**config.mk**
```make
export PLATFORM = ihp-sg13g2
export DESIGN_NAME = demux_frame_sequencer_flat
export DESIGN_NICKNAME = d
export VERILOG_FILES = /design/src/rtl/demux_frame_sequencer_if.sv /design/src/rtl/demux_frame_sequencer.sv /design/src/flat_wrapper.sv
export SDC_FILE = /design/constraint.sdc
export NUM_CORES = 1
export LEC_CHECK = 0
export BUFFER_PORTS_ARGS = -buffer_cell sg13g2_buf_2
export CORE_ASPECT_RATIO = 0.5
export CORE_UTILIZATION = 35
export DETAILED_ROUTE_END_ITERATION = 7
export SLEW_MARGIN = 10
export SYNTH_ARGS = -nofsm -noshare
export SYNTH_HDL_FRONTEND = slang
export SYNTH_SLANG_ARGS = --single-unit
```
**constraint.sdc**
```tcl
create_clock -name clk -period 0.9 [get_ports clk]
set_input_delay 0.09 -clock clk [delete_from_list [all_inputs] [get_ports clk]]
set_output_delay 0.09 -clock clk [all_outputs]
set_load 0.03 [all_outputs]
```
**src/rtl/demux_frame_sequencer_if.sv**
```systemverilog
// -----------------------------------------------------------------------------
// demux_frame_sequencer_if
// Groups the serial command input, the decoded demux drive and the status
// signals of the frame sequencer.
//   master : frame source / controller (drives ser_in, ser_valid, err_clr)
//   slave  : the sequencer (drives everything else)
// Signals:
//   ser_in, ser_valid, ser_ready : bit-serial handshake, beat on valid & ready
//   in, s0, s1, s2               : data bit and select lines to the 1:8 demux
//   out_strobe                   : one-cycle pulse when the demux drive updates
//   busy                         : frame in progress or hold window active
//   frame_err, err_clr           : sticky bad-stop-bit flag and its clear
//   frame_cnt                    : good-frame counter, wraps
// -----------------------------------------------------------------------------
interface demux_frame_sequencer_if #(
    parameter int CNT_W = 8
);
    logic             ser_in;
    logic             ser_valid;
    logic             ser_ready;
    logic             in;
    logic             s0;
    logic             s1;
    logic             s2;
    logic             out_strobe;
    logic             busy;
    logic             frame_err;
    logic             err_clr;
    logic [CNT_W-1:0] frame_cnt;

    modport master (
        output ser_in, ser_valid, err_clr,
        input  ser_ready, in, s0, s1, s2, out_strobe, busy, frame_err, frame_cnt
    );

    modport slave (
        input  ser_in, ser_valid, err_clr,
        output ser_ready, in, s0, s1, s2, out_strobe, busy, frame_err, frame_cnt
    );
endinterface

```
**src/rtl/demux_frame_sequencer.sv**
```systemverilog
// -----------------------------------------------------------------------------
// demux_frame_sequencer
// Receives a bit-serial command frame (start=1, s2, s1, s0, data, stop=0) and
// presents the decoded select lines and data bit to a 1:8 demux as a single
// registered update. The data bit is held for HOLD_CYCLES cycles, then
// returned to 0; the select lines persist until the next good frame.
// Ports:
//   clk   : system clock, rising edge
//   rst_n : asynchronous active-low reset
//   bus   : demux_frame_sequencer_if.slave (serial handshake, demux drive,
//           status, error clear, frame counter)
// -----------------------------------------------------------------------------
module demux_frame_sequencer #(
    parameter int HOLD_CYCLES = 5,
    parameter int CNT_W       = 8
) (
    input  logic                          clk,
    input  logic                          rst_n,
    demux_frame_sequencer_if.slave        bus
);

    typedef enum logic [2:0] {
        IDLE,
        ADDR,
        DATA,
        STOP,
        HOLD
    } state_t;

    localparam logic [7:0] HOLD_LOAD = 8'(HOLD_CYCLES - 1);

    state_t           r_state;
    state_t           w_next_state;
    logic [1:0]       r_bit_idx;
    logic [2:0]       r_sel_sh;
    logic             r_data_sh;
    logic [7:0]       r_hold_cnt;
    logic [2:0]       r_sel;
    logic             r_in;
    logic             r_strobe;
    logic             r_frame_err;
    logic [CNT_W-1:0] r_frame_cnt;

    logic             w_ser_ready;
    logic             w_accept;
    logic             w_good_stop;
    logic             w_bad_stop;

    // The serial port is deaf for the whole hold window, including its last
    // cycle; a start bit offered then is taken one cycle later in IDLE.
    assign w_ser_ready = (r_state != HOLD);
    assign w_accept    = bus.ser_valid & w_ser_ready;

    // NOTE: sequential state uses non-blocking assignments so every register
    // samples pre-edge values, regardless of statement order.
    always_ff @(posedge clk or negedge rst_n) begin
        if (!rst_n) begin
            r_state <= IDLE;
        end else begin
            r_state <= w_next_state;
        end
    end

    // NOTE: every output of this block gets a default first, so no path
    // through the case leaves a signal unassigned (which would infer a latch).
    always_comb begin
        w_next_state = r_state;
        w_good_stop  = 1'b0;
        w_bad_stop   = 1'b0;
        case (r_state)
            IDLE: begin
                // A 0 on an idle line is just line-idle and is discarded.
                if (w_accept && bus.ser_in) w_next_state = ADDR;
            end
            ADDR: begin
                if (w_accept && (r_bit_idx == 2'd2)) w_next_state = DATA;
            end
            DATA: begin
                if (w_accept) w_next_state = STOP;
            end
            STOP: begin
                if (w_accept) begin
                    if (bus.ser_in) begin
                        w_bad_stop   = 1'b1;
                        w_next_state = IDLE;
                    end else begin
                        w_good_stop  = 1'b1;
                        w_next_state = HOLD;
                    end
                end
            end
            HOLD: begin
                if (r_hold_cnt == 8'd0) w_next_state = IDLE;
            end
            default: w_next_state = IDLE;
        endcase
    end

    always_ff @(posedge clk or negedge rst_n) begin
        if (!rst_n) begin
            r_bit_idx   <= 2'd0;
            r_sel_sh    <= 3'd0;
            r_data_sh   <= 1'b0;
            r_hold_cnt  <= 8'd0;
            r_sel       <= 3'd0;
            r_in        <= 1'b0;
            r_strobe    <= 1'b0;
            r_frame_err <= 1'b0;
            r_frame_cnt <= '0;
        end else begin
            r_strobe    <= w_good_stop;
            // A new error on the same edge as a clear keeps the flag set.
            r_frame_err <= w_bad_stop | (r_frame_err & ~bus.err_clr);

            if (w_accept) begin
                case (r_state)
                    IDLE: r_bit_idx <= 2'd0;
                    ADDR: begin
                        r_sel_sh  <= {r_sel_sh[1:0], bus.ser_in};
                        r_bit_idx <= r_bit_idx + 2'd1;
                    end
                    DATA: r_data_sh <= bus.ser_in;
                    default: ;
                endcase
            end

            // The whole demux drive changes on the stop-bit edge only, so a
            // partial frame is never visible downstream.
            if (w_good_stop) begin
                r_sel       <= r_sel_sh;
                r_in        <= r_data_sh;
                r_hold_cnt  <= HOLD_LOAD;
                r_frame_cnt <= r_frame_cnt + CNT_W'(1);
            end else if (r_state == HOLD) begin
                if (r_hold_cnt == 8'd0) begin
                    r_in <= 1'b0;
                end else begin
                    r_hold_cnt <= r_hold_cnt - 8'd1;
                end
            end
        end
    end

    assign bus.ser_ready  = w_ser_ready;
    assign bus.busy       = (r_state != IDLE);
    assign bus.in         = r_in;
    assign bus.s0         = r_sel[0];
    assign bus.s1         = r_sel[1];
    assign bus.s2         = r_sel[2];
    assign bus.out_strobe = r_strobe;
    assign bus.frame_err  = r_frame_err;
    assign bus.frame_cnt  = r_frame_cnt;

endmodule

```
**src/flat_wrapper.sv**
```systemverilog
// flat-port wrapper written by rule: the top's interface ports become plain ports
module demux_frame_sequencer_flat 
#(
    parameter int HOLD_CYCLES = 5,
    parameter int CNT_W       = 8
)
  (clk, rst_n, bus_ser_in, bus_ser_valid, bus_err_clr, bus_ser_ready, bus_in, bus_s0, bus_s1, bus_s2, bus_out_strobe, bus_busy, bus_frame_err, bus_frame_cnt);
  demux_frame_sequencer_if #(.CNT_W(CNT_W)) bus_i ();
  input  logic clk;
  input  logic rst_n;
  input wire logic [$bits(bus_i.ser_in)-1:0] bus_ser_in;
  input wire logic [$bits(bus_i.ser_valid)-1:0] bus_ser_valid;
  input wire logic [$bits(bus_i.err_clr)-1:0] bus_err_clr;
  output wire logic [$bits(bus_i.ser_ready)-1:0] bus_ser_ready;
  output wire logic [$bits(bus_i.in)-1:0] bus_in;
  output wire logic [$bits(bus_i.s0)-1:0] bus_s0;
  output wire logic [$bits(bus_i.s1)-1:0] bus_s1;
  output wire logic [$bits(bus_i.s2)-1:0] bus_s2;
  output wire logic [$bits(bus_i.out_strobe)-1:0] bus_out_strobe;
  output wire logic [$bits(bus_i.busy)-1:0] bus_busy;
  output wire logic [$bits(bus_i.frame_err)-1:0] bus_frame_err;
  output wire logic [$bits(bus_i.frame_cnt)-1:0] bus_frame_cnt;
  assign bus_i.ser_in = bus_ser_in;
  assign bus_i.ser_valid = bus_ser_valid;
  assign bus_i.err_clr = bus_err_clr;
  assign bus_ser_ready = bus_i.ser_ready;
  assign bus_in = bus_i.in;
  assign bus_s0 = bus_i.s0;
  assign bus_s1 = bus_i.s1;
  assign bus_s2 = bus_i.s2;
  assign bus_out_strobe = bus_i.out_strobe;
  assign bus_busy = bus_i.busy;
  assign bus_frame_err = bus_i.frame_err;
  assign bus_frame_cnt = bus_i.frame_cnt;
  demux_frame_sequencer #(.HOLD_CYCLES(HOLD_CYCLES), .CNT_W(CNT_W)) u_core (.clk(clk), .rst_n(rst_n), .bus(bus_i));
endmodule
```
After elaboration in Yosys (flattened, before gate mapping)
Cells that the tools add are included.
{ "word_totals": {"register_bits": 31, "inputBits": 5, "word_cells": 63} }
{ "op_classes": {"n_addsub": 3, "eq_ne": 12, "muxes": 20, "n_bitwise": 4, "n_reduce_logical": 14} }
{ "ops": {"columns": ["operator", "count"], "rows": [
  ["8-bit two-way mux", 3],
  ["3-bit two-way mux", 6],
  ["3-bit one-hot mux with 5 select lines", 1],
  ["2-bit by 1-bit inequality test with 1-bit output, second input constant", 6],
  ["2-bit AND reduction", 5],
  ["1-bit two-way mux", 9],
  ["8-bit by 1-bit adder with 8-bit output, second input constant", 1],
  ["8-bit zero test", 1],
  ["8-bit by 1-bit subtractor with 8-bit output, second input constant", 1],
  ["3-bit by 2-bit == test with 1-bit output, second input constant", 2],
  ["2-bit nonzero test", 3],
  ["5-bit AND reduction", 1],
  ["2-bit one-hot mux with 2 select lines", 1],
  ["3-bit by 1-bit == test with 1-bit output, second input constant", 1],
  ["3-bit == test, second input constant", 1],
  ["3-bit zero test", 1],
  ["3-bit inequality test, second input constant", 1],
  ["3-bit nonzero test", 1],
  ["2-bit by 1-bit adder with 2-bit output, second input constant", 1],
  ["1-bit bitwise AND", 2],
  ["2-bit == test, second input constant", 1],
  ["1-bit logical AND", 2],
  ["1-bit NOT", 1],
  ["1-bit OR", 1]
]} }

Longest topological paths before layout
Gate-level depths: netlist of the first run.
{ "depth": {"depth_word": 6, "mapped_depth": 7, "ltp_nobuf": 5} }

Worst setup path before layout of the first run
OpenSTA, ideal clock, no wires.
{ "synth_timing": {"path_kind": "register to register", "start": "register u_core.r_frame_cnt[0] (netlist: u_core.bus.frame_cnt[0])", "end": "register u_core.r_frame_cnt[6] (netlist: u_core.bus.frame_cnt[6])", "setup_ns": 0.126, "t_arrival_ns": 0.861, "required_ns": 0.774, "path_slack_ns": -0.088, "stages_incl_launch_ff": 5, "path_buffers": 0, "cell_sequence": "dfrbpq_1 -> nand2_1 -> nor4_2 -> nand4_1 -> xnor2_1"} }
{ "synth_via": {"elab_chain_len": 1} }
{ "synth_lines": {"columns": ["item", "line_no", "rtl"], "rows": [
  ["start, declared", "demux_frame_sequencer.sv:42", "logic [CNT_W-1:0] r_frame_cnt;"],
  ["start signal, assigned", "demux_frame_sequencer.sv:133", "r_frame_cnt <= r_frame_cnt + CNT_W'(1);"],
  ["8-bit by 1-bit adder with 8-bit output", "demux_frame_sequencer.sv:133", null]
]} }
Every way passes these cells.
A chain may end at the register's enable or synchronous reset.

Worst setup path in the final report of the first run
{ "layout_timing": {"start": "register u_core.r_hold_cnt[3]", "end": "register u_core.r_in (netlist: u_core.bus.in)"} }
{ "layout_via": {"elab_chain_len": 3} }
{ "layout_lines": {"columns": ["item", "line_no", "rtl"], "rows": [
  ["start, declared", "demux_frame_sequencer.sv:37", "logic [7:0] r_hold_cnt;"],
  ["start signal, assigned", "demux_frame_sequencer.sv:138", "r_hold_cnt <= r_hold_cnt - 8'd1;"],
  ["8-bit zero test", "demux_frame_sequencer.sv:135", "if (r_hold_cnt == 8'd0) begin"],
  ["2-bit nonzero test (no line)", null, null],
  ["2-bit AND reduction (no line)", null, null],
  ["end signal, assigned", "demux_frame_sequencer.sv:131", "r_in <= r_data_sh;"],
  ["end, declared", "demux_frame_sequencer.sv:39", "logic r_in;"]
]} }
Every way passes these cells.

==> flow_metrics.tcl, run 1 <==
set metrics [dict create \
    syn_nets 152 \
    p_total_w 0.005016 \
    ys_warn_count 1 \
    yosysSeqAreaShare_pct 54.99 \
    drv_slew 0 \
    routed_wl_um 5241 \
    n_antenna_cell 0 \
    grt_pass1_vias 1402 \
    grt_start_max_net_pins 9 \
    cp-start-kind "flip-flop" \
    hp-class "input port to async pin" \
    swShare_pct 26.94 \
    cts_buffer_depth 2 \
    multiInputGateArea_sq_um 1183 \
    layout_common_cells "35 x buf_1, 33 x buf_2, 26 x dfrbpq_1" \
    fill_cells 431 \
    reg2reg_depth 6 \
    leakagePower_nw 266.3 \
    ant_nets 0 \
    root_buffer "buf_4" \
    drt_pre_antenna_iters 4 \
    nNetsFinal 239 \
    tightest_slew_ns 0.2188 \
    layout_setup_ws_ns -0.06477 \
    final_cell_area_sq_um 3745 \
    finClkSkew_ns 0.004153 \
    start_util_pct 36.45 \
    p_per_area_nw_per_um2 1339 \
    worstSkewPairLatency_ns 0.21 \
    cts_made_buffers 9 \
    drc_errors 0 \
    final-seq-area_sq_um 1528 \
    peakVddDrop_mv 17.81 \
    clkPwrFrac_pct 13.5 \
    dr_total_vias 1349 \
    violations "negative setup slack" \
    period_minus_slack_ns 0.9648 \
    final_core_util_pct 49.43 \
    drt-wirelength-per-cell_um 22.49 \
    synth_mux_area_share_pct 5.256 \
    port_buffers 20 \
    vias_per_cell 5.790 \
    area_delta_synth_final_pct 35.61 \
    dp_slack_ns -0.07515 \
    die_h_um 97.81 \
    ff2ff_setup_slack_ns -0.06 \
    dieArea_sq_um 15710 \
    rr_startpoint "u_core.r_hold_cnt[3]" \
    layout_commonest_cell "buf_1" \
    arrival_ns 1.06 \
    r2r_end "u_core.bus.in" \
    postPlaceCellArea_sq_um 3275 \
    grt_pass1_wl_um 8575 \
    combPwrFrac_pct 32.2 \
    place_congestion 0.4579 \
    critPathKind "flip-flop to flip-flop" \
    ys_types 29 \
    seqPwrFrac_pct 54.3 \
    timing.fmax_mhz 1037 \
    crit_fanout 5 \
    max_cap_violations 0 \
    dp_cells 209 \
    synth_comb_area_leader "simple AND/OR/NAND/NOR gates" \
    syn_area_sq_um 2762 \
    taps 0 \
    antenna_found_initial 0 \
    htreeDepth 3 \
    setup_viol 19 \
    crit_required_ns 0.99 \
    power.internal_w 0.003665 \
    hold_viol_final 0 \
    max_slew_margin_pct 91.27 \
    fin_crit_sh_pct 107.2 \
    cts_num_sinks 31 \
    synthSimpleGateAreaFrac_pct 22.08 \
    drt-initial-drc-count 111 \
    rows 16 \
    groute.usage.overall_pct 4.837 \
    design.core.area_sq_um 7577 \
    cts_tree "built" \
    synth_compound_area_share_pct 8.145 \
    io_pins 21 \
    layoutNonFillerInstCount 233 \
    syn_area_per_cell_sq_um 18.79 \
    clk_pin_slew_ns 0.04 \
    synth_xor_area_share_pct 4.205 \
    synth_seq_cells 31 \
    p_sw_w 0.001351 \
    netlist_instances 147 \
    drv_fanout 0 \
    outcome "finished, violations left" \
    drive_above_1_share_pct 35.62 \
    grt_setup_unrepaired "true" \
    synth-main-ff-cell "dfrbpq_1" \
    dpl.hpwl_um 3828 \
    startpoint "u_core.r_hold_cnt[3]" \
    setup.worst_path.end_class "flip-flop" \
    die_w_um 160.6 \
    grt-ovfl-total 0 \
]
## synth_stat cells, types with 3 or more instances
master	instances	share of area, %
dfrbpq_1	31	55
nand2_1	16	4.2
inv_1	11	2.2
a21oi_1	8	2.6
mux2_1	8	5.3
nor3_1	7	2.3
o21ai_1	7	2.3
xnor2_1	7	3.7
nand3_1	6	2.0
nand4_1	6	2.4
nor2_1	6	1.6
a21o_1	3	1.4
and3_1	3	1.4
buf_8	3	2.6
nand2b_1	3	0.99
## area by class of cell
type,instances,share of cell area (%)
clock inverters,1,0.1453
repair buffers,80,21.66
clock buffers,9,3.488
flip-flops and latches,31,40.79
inverters,12,2.326
multi-input cells,100,31.59
## state kept, by name, summed over array words and instances (netlist names)
name,count
u_core.r_sel_sh,3
u_core.bus.out_strobe,1
u_core.bus.in,1
u_core.r_state,3
u_core.bus.frame_cnt,8
u_core.r_data_sh,1
u_core.r_sel,3
u_core.r_bit_idx,2
u_core.r_hold_cnt,8
u_core.bus.frame_err,1
## routing by layer
layer	track usage, %	routed length [um]	up-vias	share of wire [%]
Metal1	-	-	715	-
Metal2	12.61	2885	604	55
Metal3	7.468	2236	30	43
Metal4	0	119	0	2.3
Metal5	0	0	-	0
## worst max path at each step
stage / cells past startpoint / slack (ns) / endpoint
2_1_floorplan: 5 / -0.07 / u_core.bus.frame_cnt[7]
5_1_grt: 6 / -0.14 / u_core.r_hold_cnt[7]
4_1_cts: 5 / -0.04 / bus_ser_ready
3_5_place_dp: 5 / -0.08 / u_core.r_hold_cnt[6]
3_3_place_gp: 4 / -0.04 / u_core.bus.frame_cnt[7]
6_report: 6 / -0.06 / u_core.bus.in
## timing repair
item	CTS	global route
setup buffers	11	4
hold endpoints to repair	0	1
gates resized for setup	27	18
pin swaps	15	12
hold buffers	0	1
endpoints found under the setup margin	23	28
## through the flow
| stage | hold WS (ns) | TNS [ns] |
|---|---|---|
| global route | 0.09019 | -1.730 |
| detailed placement | 0.2310 | -0.7197 |
| CTS | 0.003044 | -0.2994 |
| floorplan | 0.1714 | -0.3154 |
| global placement | 0.2311 | -0.1843 |
| finish | 0.1013 | -0.5577 |
## power groups by stage
stage                     Clock, W  Sequential [W]  Combinational [W]
after floorplan                  0         0.00288           0.000735
after global placement           0         0.00271            0.00142
after detailed placement         0         0.00272            0.00145
after CTS                 0.000699         0.00272            0.00154
after global routing      0.000767         0.00276            0.00177
final                     0.000677         0.00273            0.00161
## kinds of logic (layout without fill, tap and decap cells)
logic type	after synthesis	in the layout
AOI/OAI and AO/OA	22	22
xor gates and xnor gates	8	8
buffers and inverters	16	102
DFF	31	31
muxes	8	8
and+or+nand+nor	62	62
## worst max-delay path, stage by stage (launching register included)
cell and delay (ns):
dfrbpq_2 0.19, nor4_2 0.17, nand3_1 0.12, buf_4 0.11, buf_2 0.08, o21ai_1 0.10, o21ai_1 0.08
No activity file was read; power rests on OpenSTA's default activity.
==> inputs of run 2 (changes only) <==
CORE_ASPECT_RATIO = default   (was 0.5)
CORE_UTILIZATION = 40   (was 35)
SKIP_LAST_GASP = 1   (was default)
==> flow_metrics.tcl, run 2 (synthesized netlist as in run 1, its figures left out) <==
set metrics [dict create \
    layout_commonest_cell "buf_1" \
    place_congestion 0.4956 \
    drt-wirelength-per-cell_um 21.68 \
    design.core.area_sq_um 6554 \
    final_core_util_pct 57.50 \
    final-seq-area_sq_um 1528 \
    vias_per_cell 5.811 \
    drt-initial-drc-count 76 \
    finClkSkew_ns 0.004423 \
    reg2reg_depth 5 \
    critPathKind "flip-flop to flip-flop" \
    crit_required_ns 1.00 \
    startpoint "u_core.r_hold_cnt[3]" \
    hold_end "u_core.bus.frame_err" \
    grt_pass1_wl_um 8344 \
    max_cap_violations 0 \
    start_util_pct 42.14 \
    port_buffers 20 \
    final_cell_area_sq_um 3769 \
    area_delta_synth_final_pct 36.47 \
    grt_start_max_net_pins 9 \
    outcome "finished, violations left" \
    hold_viol_final 0 \
    layout_common_cells "42 x buf_1, 33 x buf_2, 26 x dfrbpq_1" \
    routed_wl_um 5161 \
    htreeDepth 3 \
    setup.worst_path.end_class "flip-flop" \
    dpl.hpwl_um 3888 \
    tightest_slew_ns 0.2222 \
    cts_buffer_depth 2 \
    arrival_ns 1.08 \
    slowest_stage "dfrbpq_2" \
    leakagePower_nw 197.4 \
    drv_slew 0 \
    cts_hold_buf 0 \
    drive_above_1_share_pct 34.87 \
    die_w_um 118.1 \
    antenna_found_initial 0 \
    hp-class "input port to flip-flop" \
    setup_viol 19 \
    grt_pass1_vias 1406 \
    peakVddDrop_mv 13.39 \
    ff2ff_setup_slack_ns -0.09 \
    layout_setup_ws_ns -0.08643 \
    dr_total_vias 1383 \
    taps 0 \
    cts_made_buffers 9 \
    fill_cells 365 \
    grt_setup_unrepaired "true" \
    worstSkewPairLatency_ns 0.22 \
    fin_crit_sh_pct 109.6 \
    rows 21 \
    whs_ns 0.01404 \
    crit_chain "nor4_2, nand3_1, buf_2, o21ai_1, a21oi_2" \
    ant_nets 0 \
    r2r_end "u_core.r_hold_cnt[5]" \
    crit_fanout 4 \
    nNetsFinal 244 \
    hold_path_depth 2 \
    die_h_um 118.1 \
    clk_pin_slew_ns 0.04 \
    max_slew_margin_pct 91.14 \
    cp-start-kind "flip-flop" \
    multiInputGateArea_sq_um 1187 \
    worstHoldStart "bus_err_clr" \
    violations "negative setup slack" \
    groute.usage.overall_pct 5.503 \
    postPlaceCellArea_sq_um 3248 \
    cts_num_sinks 31 \
    cts_tree "built" \
    drt_pre_antenna_iters 4 \
    p_per_area_nw_per_um2 1354 \
    n_antenna_cell 0 \
    grt-ovfl-total 0 \
    rr_startpoint "u_core.r_hold_cnt[3]" \
    drc_errors 0 \
    drv_fanout 0 \
    dieArea_sq_um 13950 \
    max_stage_delay_ns 0.19 \
    period_minus_slack_ns 0.9864 \
    timing.fmax_mhz 1014 \
    io_pins 21 \
    root_buffer "buf_4" \
]
[run 2: cell type report]
type	count	area share [%]
Sequential cell	31	40.54
Timing Repair Buffer	85	22.05
Inverter	12	2.311
Clock buffer	9	3.467
Multi-Input combinational cell	100	31.49
Clock inverter	1	0.1444
[run 2: power by group]
| part | switching, W | internal (W) | total, W |
|---|---|---|---|
| Sequential | 0.000206 | 0.00252 | 0.00273 |
| Clock | 0.000314 | 0.000368 | 0.000682 |
| Combinational | 0.000871 | 0.000822 | 0.00169 |
| Total | 0.00139 | 0.00371 | 0.00510 |
[run 2: critical path, delay by kind of cell, from the launching register on]
family | cells | cell delay, ns
buf+inv | 1 | 0.13
compound gates | 2 | 0.23
flops | 1 | 0.19
simple gates | 2 | 0.31
[run 2: repair_timing]
action | 4_1_cts | 5_1_grt
setup buffers | 14 | 7
pin swaps | 16 | 18
gates resized for setup | 18 | 29
endpoints found under the setup margin | 24 | 29
[run 2: how the worst max path moves through the flow]
stage | cells after the start | endpoint | slack, ns
after floorplan | 5 | u_core.bus.frame_cnt[7] | -0.07
after global placement | 4 | u_core.bus.frame_cnt[7] | -0.04
after detailed placement | 5 | u_core.r_hold_cnt[5] | -0.10
after CTS | 6 | u_core.r_hold_cnt[4] | -0.07
after global routing | 7 | u_core.r_hold_cnt[4] | -0.17
final | 5 | u_core.r_hold_cnt[5] | -0.09
[run 2: per-stage QoR]
| step | setup slack (ns) | total power (W) | cells | setup TNS (ns) |
|---|---|---|---|---|
| after detailed placement | -0.1024 | 0.004182 | 208 | -0.8397 |
| after global routing | -0.1664 | 0.005387 | 238 | -2.089 |
| after CTS | -0.07473 | 0.005001 | 231 | -0.5327 |
| after global placement | -0.03747 | 0.004119 | 208 | -0.2489 |
| final | -0.08643 | 0.005101 | 238 | -0.7037 |
| after floorplan | -0.07054 | 0.003611 | 147 | -0.3154 |
[run 2: layer usage]
layer	vias up	GRT usage, %	wire length (um)
Metal1	727	-	-
Metal2	632	13.50	2813
Metal3	22	9.049	2272
Metal4	2	0	68
Metal5	-	0	5
==> inputs of run 3 (changes only) <==
HOLD_SLACK_MARGIN = 0.03   (was default)
PLACE_DENSITY = 0.66   (was default)
==> flow_metrics.tcl, run 3 (synthesized netlist as in run 1, its figures left out) <==
set metrics [dict create \
    grt_setup_unrepaired "true" \
    crit_chain "nand2b_2, nor4_2, nand3_1, xnor2_1" \
    antenna_found_initial 0 \
    setup.worst_path.end_class "flip-flop" \
    start_util_pct 42.14 \
    layout_common_cells "39 x buf_1, 28 x buf_2, 28 x dfrbpq_1" \
    fin_crit_sh_pct 108.7 \
    place_congestion 0.4630 \
    leakagePower_nw 204.4 \
    vias_per_cell 5.883 \
    setup-tns-final_ns -0.9731 \
    dpl.hpwl_um 3652 \
    cts_tree "built" \
    postPlaceCellArea_sq_um 3242 \
    cts_num_sinks 31 \
    io_pins 21 \
    outcome "finished, violations left" \
    cts_buffer_depth 2 \
    hp-class "input port to async pin" \
    rows 21 \
    period_minus_slack_ns 0.9784 \
    slowest_stage "dfrbpq_2" \
    finClkSkew_ns 0.005353 \
    ff2ff_setup_slack_ns -0.08 \
    layout_commonest_cell "buf_1" \
    clk_pin_slew_ns 0.04 \
    violations "negative setup slack" \
    grt-ovfl-total 0 \
    cts_made_buffers 9 \
    dieArea_sq_um 13950 \
    crit_required_ns 0.99 \
    max_slew_margin_pct 91.74 \
    timing.fmax_mhz 1022 \
    grt_pass1_wl_um 7833 \
    drv_fanout 0 \
    port_buffers 20 \
    critPathKind "flip-flop to flip-flop" \
    final_core_util_pct 56.40 \
    taps 0 \
    hold_viol_final 0 \
    grt_start_max_net_pins 9 \
    worstSkewPairLatency_ns 0.22 \
    max_stage_delay_ns 0.22 \
    fill_cells 356 \
    htreeDepth 3 \
    drt-initial-drc-count 36 \
    drt-wirelength-per-cell_um 22.40 \
    peakVddDrop_mv 8.751 \
    p_per_area_nw_per_um2 1338 \
    final_cell_area_sq_um 3696 \
    design.core.area_sq_um 6554 \
    drive_above_1_share_pct 31.17 \
    drv_slew 0 \
    tightest_slew_ns 0.2071 \
    cp-start-kind "flip-flop" \
    crit_fanout 4 \
    die_h_um 118.1 \
    arrival_ns 1.07 \
    die_w_um 118.1 \
    ant_nets 0 \
    drt_pre_antenna_iters 4 \
    setup_viol 23 \
    layout_setup_ws_ns -0.07839 \
    root_buffer "buf_4" \
    grt_pass1_vias 1384 \
    n_antenna_cell 0 \
    max_cap_violations 0 \
    groute.usage.overall_pct 5.172 \
    nNetsFinal 237 \
    dr_total_vias 1359 \
    area_delta_synth_final_pct 33.84 \
    routed_wl_um 5174 \
    drc_errors 0 \
]
==> run 3: what timing repair did <==
item                       4_1_cts  5_1_grt
pin swaps                        8       11
resized for setup               22       21
setup endpoints to repair       22       29
hold buffers                     1        0
setup buffers                    6        4
hold endpoints to repair         1        0
==> run 3: area by class of cell <==
class	count	area, sq um	area share, %
clock buffer	9	130.6	3.535
timing repair buffer	78	780.2	21.11
sequential	31	1524	41.24
multi-input combinational	100	1170	31.66
inverter	12	85.28	2.307
clock inverter	1	5.443	0.1473
==> run 3: path summary, 6_finish.rpt <==
kind / start / endpoint / cells after the start
setup / recovery: u_core.r_state[2] / u_core.bus.frame_cnt[5] / 4
hold / removal: rst_n / u_core.r_bit_idx[1] / 1
setup reg to reg: u_core.r_state[2] / u_core.bus.frame_cnt[5] / 4
hold reg to reg: u_core.bus.frame_cnt[7] / u_core.bus.frame_cnt[7] / 1
max in group asynchronous: rst_n / u_core.r_sel_sh[2] / 2
min in group clk: bus_ser_in / u_core.r_sel_sh[0] / 2
==> run 3: per-layer routing <==
layer	GRT usage [%]	wire (um)	vias to the layer above	part of all wire, %
Metal5	0	0	-	0
Metal2	13.09	2895	626	56
Metal3	8.021	2184	25	42
Metal4	0.2392	94	0	1.8
Metal1	-	-	708	-
==> run 3: worst max-delay path: cells and delay by family, from the launching register on <==
kind             cells  cell delay [ns]
AND/OR/NAND/NOR      3             0.50
flip-flops           1             0.22
XOR/XNOR             1             0.13
==> run 3: metrics by stage <==
stage / std cells / setup WS [ns] / hold WS (ns) / total power (W)
floorplan: 147 / -0.07054 / 0.1714 / 0.003611
global placement: 210 / -0.05430 / 0.2370 / 0.004053
detailed placement: 210 / -0.07664 / 0.2400 / 0.004099
CTS: 227 / -0.07130 / 0.08287 / 0.004881
global route: 231 / -0.1324 / 0.08027 / 0.005202
finish: 231 / -0.07839 / 0.09551 / 0.004946
==> run 3: power by group <==
part | internal (W) | switching, W
combinational | 0.000719 | 0.000809
clock | 0.000368 | 0.000306
sequential | 0.00252 | 0.000228
